==> config.mk <==
export PLATFORM = ihp-sg13g2
export DESIGN_NAME = nbcac_decoder_arbiter_flat
export DESIGN_NICKNAME = d
export VERILOG_FILES = /design/src/rtl/nbcac_pkg.sv /design/src/rtl/nbcac_decoder_arbiter_if.sv /design/src/rtl/nbcac_18di_decoder_core.sv /design/src/rtl/nbcac_rr_arbiter.sv /design/src/rtl/nbcac_decoder_arbiter.sv /design/src/flat_wrapper.sv
export SDC_FILE = /design/constraint.sdc
export NUM_CORES = 1
export LEC_CHECK = 0
export ABC_AREA = 1
export ABC_CLOCK_PERIOD_IN_PS = 6700
export BUFFER_PORTS_ARGS = -buffer_cell sg13g2_buf_2
export CORE_ASPECT_RATIO = 1.5
export CORE_MARGIN = 18
export CORE_UTILIZATION = 29
export CTS_CLUSTER_DIAMETER = 200
export CTS_CLUSTER_SIZE = 5
export DETAILED_ROUTE_END_ITERATION = 6
export PLACE_DENSITY_LB_ADDON = 0.25
export SLEW_MARGIN = 20
export SYNTH_ARGS = -nofsm -noshare
export SYNTH_HDL_FRONTEND = slang
export SYNTH_SLANG_ARGS = --single-unit
export TNS_END_PERCENT = 50
==> constraint.sdc <==
create_clock -name clock -period 6.7 [get_ports clock]
set_clock_uncertainty 0.05 [all_clocks]
set_input_delay 0.67 -clock clock [delete_from_list [all_inputs] [get_ports clock]]
set_output_delay 0.67 -clock clock [all_outputs]
set_load 0.02 [all_outputs]
==> src/rtl/nbcac_pkg.sv <==
// Shared widths and types for the NBCAC decoder arbiter: a 26-wire codeword
// carries one 18-bit data word.
package nbcac_pkg;

  localparam int NBCAC_CW = 26;
  localparam int NBCAC_DW = 18;

  typedef logic [26:1] nbcac_code_t;
  typedef logic [17:0] nbcac_data_t;

endpackage

==> src/rtl/nbcac_decoder_arbiter_if.sv <==
// Requester and sink handshake bundle for nbcac_decoder_arbiter.
// The master side feeds codewords and drains results; the slave is the arbiter.
interface nbcac_decoder_arbiter_if #(
  parameter int NCH = 4,
  parameter int CW  = 26,
  parameter int DW  = 18
);

  logic                     en;
  logic [NCH-1:0]           in_valid;
  logic [NCH-1:0]           in_ready;
  logic [NCH*CW-1:0]        in_code;
  logic                     out_valid;
  logic                     out_ready;
  logic [DW-1:0]            out_data;
  logic [$clog2(NCH)-1:0]   out_ch;

  modport master (
    output en, in_valid, in_code, out_ready,
    input  in_ready, out_valid, out_data, out_ch
  );

  modport slave (
    input  en, in_valid, in_code, out_ready,
    output in_ready, out_valid, out_data, out_ch
  );

endinterface

==> src/rtl/nbcac_18di_decoder_core.sv <==
// Combinational NBCAC decoder: the codeword is a Fibonacci-weighted numeral,
// wire d[i] carrying weight F(i+1). Sums past 18 bits wrap (invalid codes).
module nbcac_18di_decoder_core
  import nbcac_pkg::*;
(
  input  nbcac_code_t d,
  output nbcac_data_t v
);

  localparam nbcac_data_t WEIGHT [26] = '{
    18'd1,     18'd2,     18'd3,     18'd5,     18'd8,     18'd13,
    18'd21,    18'd34,    18'd55,    18'd89,    18'd144,   18'd233,
    18'd377,   18'd610,   18'd987,   18'd1597,  18'd2584,  18'd4181,
    18'd6765,  18'd10946, 18'd17711, 18'd28657, 18'd46368, 18'd75025,
    18'd121393, 18'd196418
  };

  always_comb begin
    v = '0;
    for (int i = 0; i < 26; i++) begin
      if (d[5'(i + 1)]) v = v + WEIGHT[i];
    end
  end

endmodule

==> src/rtl/nbcac_rr_arbiter.sv <==
// Combinational round-robin arbiter: first requester at or after ptr, wrapping
// at NCH. Grants are suppressed entirely when take is low.
module nbcac_rr_arbiter #(
  parameter int NCH = 4,
  parameter int IW  = $clog2(NCH)
) (
  input  logic [NCH-1:0] req,
  input  logic [IW-1:0]  ptr,
  input  logic           take,
  output logic [NCH-1:0] gnt,
  output logic [IW-1:0]  gnt_idx,
  output logic           any_gnt
);

  int idx;

  always_comb begin
    gnt     = '0;
    gnt_idx = '0;
    any_gnt = 1'b0;
    idx     = 0;
    // Explicit subtract keeps the wrap correct for non-power-of-2 NCH.
    for (int k = 0; k < NCH; k++) begin
      idx = int'(ptr) + k;
      if (idx >= NCH) idx = idx - NCH;
      if (!any_gnt && req[IW'(idx)]) begin
        any_gnt = 1'b1;
        gnt_idx = IW'(idx);
      end
    end
    any_gnt = any_gnt & take;
    if (any_gnt) gnt[gnt_idx] = 1'b1;
  end

endmodule

==> src/rtl/nbcac_decoder_arbiter.sv <==
// Shares one NBCAC decoder core across NCH requesters; the decoded word is
// registered with its channel tag behind a single valid/ready output.
module nbcac_decoder_arbiter
  import nbcac_pkg::*;
#(
  parameter int NCH = 4,
  parameter int CW  = NBCAC_CW,
  parameter int DW  = NBCAC_DW
) (
  input  logic                   clock,
  input  logic                   rst,
  nbcac_decoder_arbiter_if.slave bus
);

  localparam int IW = $clog2(NCH);

  logic [IW-1:0]  ptr;
  logic [IW-1:0]  gnt_idx_p0;
  logic [NCH-1:0] gnt_p0;
  logic           any_gnt_p0;
  logic           take_p0;
  nbcac_code_t    code_p0;
  nbcac_data_t    data_p0;

  logic           vld_p1;
  nbcac_data_t    data_p1;
  logic [IW-1:0]  ch_p1;

  // Stage p0: arbitrate, select the granted codeword, decode.
  assign take_p0 = bus.en & ~rst & (~vld_p1 | bus.out_ready);

  nbcac_rr_arbiter #(
    .NCH (NCH),
    .IW  (IW)
  ) u_arb (
    .req     (bus.in_valid),
    .ptr     (ptr),
    .take    (take_p0),
    .gnt     (gnt_p0),
    .gnt_idx (gnt_idx_p0),
    .any_gnt (any_gnt_p0)
  );

  assign bus.in_ready = gnt_p0;

  always_comb begin
    code_p0 = '0;
    for (int i = 0; i < NCH; i++) begin
      if (gnt_p0[i]) code_p0 = code_p0 | bus.in_code[i*CW +: CW];
    end
  end

  nbcac_18di_decoder_core u_core (
    .d (code_p0),
    .v (data_p0)
  );

  // Stage p1: output register and round-robin pointer.
  always_ff @(posedge clock) begin
    if (rst) begin
      vld_p1  <= 1'b0;
      data_p1 <= '0;
      ch_p1   <= '0;
      ptr     <= '0;
    end else if (any_gnt_p0) begin
      vld_p1  <= 1'b1;
      data_p1 <= data_p0;
      ch_p1   <= gnt_idx_p0;
      ptr     <= (gnt_idx_p0 == IW'(NCH - 1)) ? '0 : gnt_idx_p0 + 1'b1;
    end else if (vld_p1 && bus.out_ready) begin
      vld_p1  <= 1'b0;
    end
  end

  assign bus.out_valid = vld_p1;
  assign bus.out_data  = data_p1;
  assign bus.out_ch    = ch_p1;

endmodule

==> src/flat_wrapper.sv <==
// flat-port wrapper written by rule: the top's interface ports become plain ports
module nbcac_decoder_arbiter_flat import nbcac_pkg::*;
#(
  parameter int NCH = 4,
  parameter int CW  = NBCAC_CW,
  parameter int DW  = NBCAC_DW
)
  (clock, rst, bus_en, bus_in_valid, bus_in_code, bus_out_ready, bus_in_ready, bus_out_valid, bus_out_data, bus_out_ch);
  nbcac_decoder_arbiter_if #(.NCH(NCH), .CW(CW), .DW(DW)) bus_i ();
  input  logic clock;
  input  logic rst;
  input wire logic [$bits(bus_i.en)-1:0] bus_en;
  input wire logic [$bits(bus_i.in_valid)-1:0] bus_in_valid;
  input wire logic [$bits(bus_i.in_code)-1:0] bus_in_code;
  input wire logic [$bits(bus_i.out_ready)-1:0] bus_out_ready;
  output wire logic [$bits(bus_i.in_ready)-1:0] bus_in_ready;
  output wire logic [$bits(bus_i.out_valid)-1:0] bus_out_valid;
  output wire logic [$bits(bus_i.out_data)-1:0] bus_out_data;
  output wire logic [$bits(bus_i.out_ch)-1:0] bus_out_ch;
  assign bus_i.en = bus_en;
  assign bus_i.in_valid = bus_in_valid;
  assign bus_i.in_code = bus_in_code;
  assign bus_i.out_ready = bus_out_ready;
  assign bus_in_ready = bus_i.in_ready;
  assign bus_out_valid = bus_i.out_valid;
  assign bus_out_data = bus_i.out_data;
  assign bus_out_ch = bus_i.out_ch;
  nbcac_decoder_arbiter #(.NCH(NCH), .CW(CW), .DW(DW)) u_core (.clock(clock), .rst(rst), .bus(bus_i));
endmodule
==> results of run 1 <==
==> area by class of cell <==
cell class / instances / area (um^2)
fillers: 1384 / 12750
clock inverters: 3 / 16.33
clock buffers: 5 / 117.9
multi-input cells: 491 / 4331
flip-flops and latches: 17 / 832.8
repair buffers: 98 / 867.3
inverters: 61 / 352.0
tie cells: 23 / 166.9
==> stage by stage <==
stage | worst slack, ns | power [mW]
3_3_place_gp | 1.588 | 0.7053
3_5_place_dp | 1.526 | 0.7178
2_1_floorplan | 2.554 | 0.6090
4_1_cts | 1.668 | 0.8075
5_1_grt | 1.070 | 0.8774
6_report | 1.703 | 0.8010
==> critical path, delay by kind of cell <==
family | cells | cell delay, ns
AO/OA/AOI/OAI | 2 | 0.26
buffers and inverters | 5 | 0.50
AND/OR/NAND/NOR | 41 | 3.40
XOR/XNOR | 1 | 0.16
==> cell families (layout without fill, tap and decap cells) <==
kind of cell	after synthesis	in the layout	synth area share [%]
AND/OR/NAND/NOR	423	423	61.13
buffers and inverters	83	167	9.741
AO/OA/AOI/OAI	35	35	6.008
XOR/XNOR	33	33	8.349
flip-flops	17	17	14.52
other	2	23	0.2530
==> per-layer routing <==
| metal | up-vias | wire length (um) |
|---|---|---|
| Metal3 | 59 | 5358 |
| Metal5 | - | 0 |
| Metal4 | 0 | 263 |
| Metal2 | 1550 | 7802 |
| Metal1 | 2043 | - |
==> Yosys cell counts <==
cell type  number
nand2b_1       11
nor2b_1        10
nor3_1         12
nand3b_1        3
dfrbpq_1       17
inv_1          54
buf_2           5
inv_2           5
nand2_1       213
a22oi_1         2
a21oi_2         3
xnor2_1        24
nor2_1         42
nand4_1         8
a21oi_1        19
xor2_1          9
nor2_2         14
nand2_2        45
buf_16          1
and2_1          2
tielo           1
tiehi           1
inv_4           2
or2_1           1
nand3_1        62
a21o_1          2
buf_1          16
o21ai_1         9
==> state kept, by name, indices dropped and copies added (netlist names) <==
signal / count
u_core.bus.out_ch: 2
u_core.bus.out_valid: 1
u_core.bus.out_data: 12
u_core.ptr: 2
==> where the power goes <==
group	switching (mW)	internal [mW]
Clock	0.0308	0.0562
Combinational	0.324	0.198
Sequential	0.0103	0.182
Total	0.365	0.435
==> worst paths after layout <==
path | startpoint | to | cells after the start
setup reg to reg | u_core.ptr[0]$_SDFFE_PP0P_ | u_core.bus.out_data[10]$_SDFFE_PP0P_ | 49
hold reg to reg | u_core.bus.out_data[5]$_SDFFE_PP0P_ | u_core.bus.out_data[5]$_SDFFE_PP0P_ | 2
hold / removal | u_core.bus.out_data[5]$_SDFFE_PP0P_ | u_core.bus.out_data[5]$_SDFFE_PP0P_ | 2
setup / recovery | bus_in_valid[2] | u_core.bus.out_data[10]$_SDFFE_PP0P_ | 49
==> run metrics, run 1 <==
Final Critical Period=4.997 ns; Max Cap Viol=0; CTS resizes=0; tap cells=0; LEAKAGE=810.5 nW; Seq/Total Area, Yosys=14.52%; Synth top area share=26.95%; Starting Density=29.52%; CP Max Fanout=8; Rows=45; GRT Metal4 Usage=0.04320%; Setup Buffers After CTS=0; Routed WL per cell=19.23 um; CP arrival=4.97 ns; fraction of layout cells with a size suffix above 1=22.92%; Placer Congestion=0.5174; Max stage delay on crit path=0.27 ns; CP required=6.67 ns; Max Clk Rate=200.1 MHz; Slew @ Worst Pin=0.5344 ns; CTS sink cnt=17; Max transition margin=78.69%; critical path type=in2reg; Post-CTS Hold Fix Bufs=0; status=complete, no violations; via density per instance=5.232; DP HPWL=11,830 um; die area=0.03141 mm^2; CP Launch Type=primary input; largest net degree at the start of global routing=9; core area=0.01943 mm^2; RSZ-0062 raised after global routing=false; Syn. warnings=1; Post-Syn Area=0.005737 mm^2; Final Cell Area=0.006684 mm^2; GR Util Metal3=8.069%; post-placement cell area=0.006550 mm^2; CTS max path bufs=2; Final #Nets=809; Clock Tree Root=buf_8; CTS tree=built; initial antenna violation count=0; cell count after synthesis=593; total gr overflow=0; dominant cells by area after synthesis=nand2_1 27%, dfrbpq_1 15%, nand3_1 9.8%; DRT Pass-1 Iters=6; ANT cells=0; grt Metal2 use=15.75%; area delta synth->final=16.51%; PwrDens=119.8 mW/mm^2; final setup violation count=0; Setup TNS=0 ns; Yosys top cell by area=nand2_1; syn avg cell area=9.675 um^2; Synth Register Bits=17; Die Span Y=208.3 um; cell mode on critical path=nand2_1; cell count after placement=690; CP Capture Type=register; Worst VDD drop=2.785 mV; Iter 0 DRT Violations=172; Worst-Skew Late Latency=0.14 ns; via count=3,652; non-filler cells, final=698; Port-buffer cells=86; Hold Path Class=reg2reg; commonest cells after routing, fill and taps aside=213 x nand2_1, 86 x buf_2, 62 x nand3_1; Final Hold Fails=0; Final Core Density=34.40%; first-pass GRT wire length=21,290 um; CP max-delay cell=nor2_1; Total GRT Usage=5.767%; # DRC=0; Post-Route WL=13,420 um; CTS buffer count=5; Pins Over Slew Limit=0; Yosys cell types=28; vias in the first global route=3,521; Die W=150.8 um; htree depth=2; most used routing layer=Metal2; max-fanout violation count=0; crit share post-route=74.58%; R2R Setup Slk=1.80 ns; Reg clk slew, reported paths=0.03 ns; most common cell after layout, fill and taps aside=nand2_1; hold slack=0.2531 ns; DRT antenna net count=0; Ports=137
Note: power is estimated with default switching activity, not from simulation.
==> inputs of run 2 (changes only) <==
ABC_CLOCK_PERIOD_IN_PS = 4650   (was 6700)
clock period = 4.65 ns   (was 6.7 ns; I/O delays follow)
==> run 2 against run 1 <==
Effect of this change:
- non-clock buffer count up 45
- sequential share of layout area decreased by 1.1 points
- combinational power increased by 64%
- flip-flop and latch count is the same
- largest cell class unchanged
- clock-buffer cell count unchanged
- largest power group unchanged
- sequential power is 44% higher
- power increased by 56%
- critical path depth decreased by 1
- final cell count increased by 6.4%
- via count rose by 1.4%
==> run metrics, run 2 (synthesized netlist as in run 1, its figures left out) <==
Starting Density=29.52%; CTS max path bufs=2; Worst VDD drop=4.528 mV; CP Max Fanout=5; CP arrival=4.31 ns; Pins Over Slew Limit=0; first-pass GRT wire length=20,670 um; Die W=150.8 um; crit share post-route=93.45%; Final Hold Fails=0; core area=0.01943 mm^2; Setup TNS=0 ns; via count=3,703; Rows=45; Final Critical Period=4.346 ns; DP HPWL=11,690 um; area delta synth->final=27.77%; CP Launch Type=primary input; Iter 0 DRT Violations=179; Max Clk Rate=230.1 MHz; vias in the first global route=3,519; CTS tree=built; Die Span Y=208.3 um; Routed WL per cell=18.43 um; PwrDens=170.6 mW/mm^2; ANT cells=0; beginning of the critical path=bus_in_valid[0]; status=complete, no violations; hold_sp=u_core.bus.out_data[2]$_SDFFE_PP0P_; most common cell after layout, fill and taps aside=nand2_1; Placer Congestion=0.5203; commonest cells after routing, fill and taps aside=171 x nand2_1, 87 x nand2_2, 87 x buf_2; DRT antenna net count=0; tap cells=0; R2R Setup Slk=0.35 ns; Max transition margin=78.48%; setup ws final=0.3044 ns; largest net degree at the start of global routing=9; Max Cap Viol=0; Clock Tree Root=buf_8; LEAKAGE=771.8 nW; CP Capture Type=register; Total GRT Usage=5.517%; hold slack=0.2457 ns; cell mode on critical path=nand2_2; Final #Nets=854; CTS buffer count=5; via density per instance=4.984; htree depth=2; critical path type=in2reg; Setup WS pre-CTS=0.004419 ns; max reg flops=12; # DRC=0; Max stage delay on crit path=0.17 ns; final setup violation count=0; max-fanout violation count=0; Post-CTS Hold Fix Bufs=0; DRT Pass-1 Iters=4; Worst-Skew Late Latency=0.14 ns; FILL cells=1,385; fraction of layout cells with a size suffix above 1=31.76%; CP max-delay cell=nand3_1; Hold Path Class=reg2reg; Reg-to-Reg Start=u_core.ptr[0]$_SDFFE_PP0P_; Port-buffer cells=86; CP required=4.61 ns; CTS sink cnt=17; initial antenna violation count=0; Ports=137; Slew @ Worst Pin=0.5396 ns; Reg clk slew, reported paths=0.02 ns; Post-Route WL=13,700 um; total gr overflow=0; die area=0.03141 mm^2
run 2: cell count changes in the layout (fill, tap and decap cells not counted), moves of 7 or more:
cell,previous run,this run
nand2_2,45,87
nand2_1,213,171
inv_1,57,50
nor2_1,42,29
nor2_2,14,27
buf_1,12,50
inv_2,5,12
run 2: layout make-up:
type / instances / area (um^2) / area share (%)
Tie cell: 23 / 166.9 / 2.277
Sequential cell: 17 / 834.6 / 11.39
Clock buffer: 5 / 117.9 / 1.609
Clock inverter: 3 / 16.33 / 0.2228
Timing Repair Buffer: 143 / 1266 / 17.28
Multi-Input combinational cell: 491 / 4563 / 62.25
Inverter: 61 / 364.7 / 4.975
run 2: worst max-delay path: cells and delay by family:
| kind | cells | cell delay (ns) |
|---|---|---|
| and+or+nand+nor | 34 | 2.67 |
| AOI/OAI and AO/OA | 3 | 0.32 |
| xor gates and xnor gates | 2 | 0.26 |
| buffers and inverters | 9 | 0.62 |
run 2: worst paths after layout:
kind,endpoint,cells after the start
hold / removal,u_core.bus.out_data[2]$_SDFFE_PP0P_,2
setup reg to reg,u_core.bus.out_data[9]$_SDFFE_PP0P_,45
setup / recovery,u_core.bus.out_data[9]$_SDFFE_PP0P_,48
hold reg to reg,u_core.bus.out_data[2]$_SDFFE_PP0P_,2
run 2: through the flow:
step	power [mW]	area, um^2	utilization [%]	instances
finish	1.250	7330	37.72	743
global route	1.362	7330	37.72	743
CTS	1.162	6735	34.66	705
detailed placement	1.037	6601	33.97	697
global placement	1.022	6601	33.97	697
floorplan	0.8774	5890	-	614
run 2: routing by layer:
| layer | up-vias | track usage [%] | wire length (um) |
|---|---|---|---|
| Metal1 | 2124 | - | - |
| Metal2 | 1532 | 15.08 | 7906 |
| Metal3 | 47 | 7.749 | 5416 |
| Metal4 | 0 | 0 | 374 |
| Metal5 | - | 0 | 0 |
run 2: what timing repair did:
action                                  CTS  global route
gates resized for setup                   0            75
setup buffers                             0            39
hold endpoints to repair                  0             0
endpoints found under the setup margin    0             7
run 2: power breakdown:
part           switching, mW  internal, mW  total, mW
Clock                 0.0405        0.0810      0.122
Sequential            0.0140         0.262      0.276
Combinational          0.516         0.337      0.852
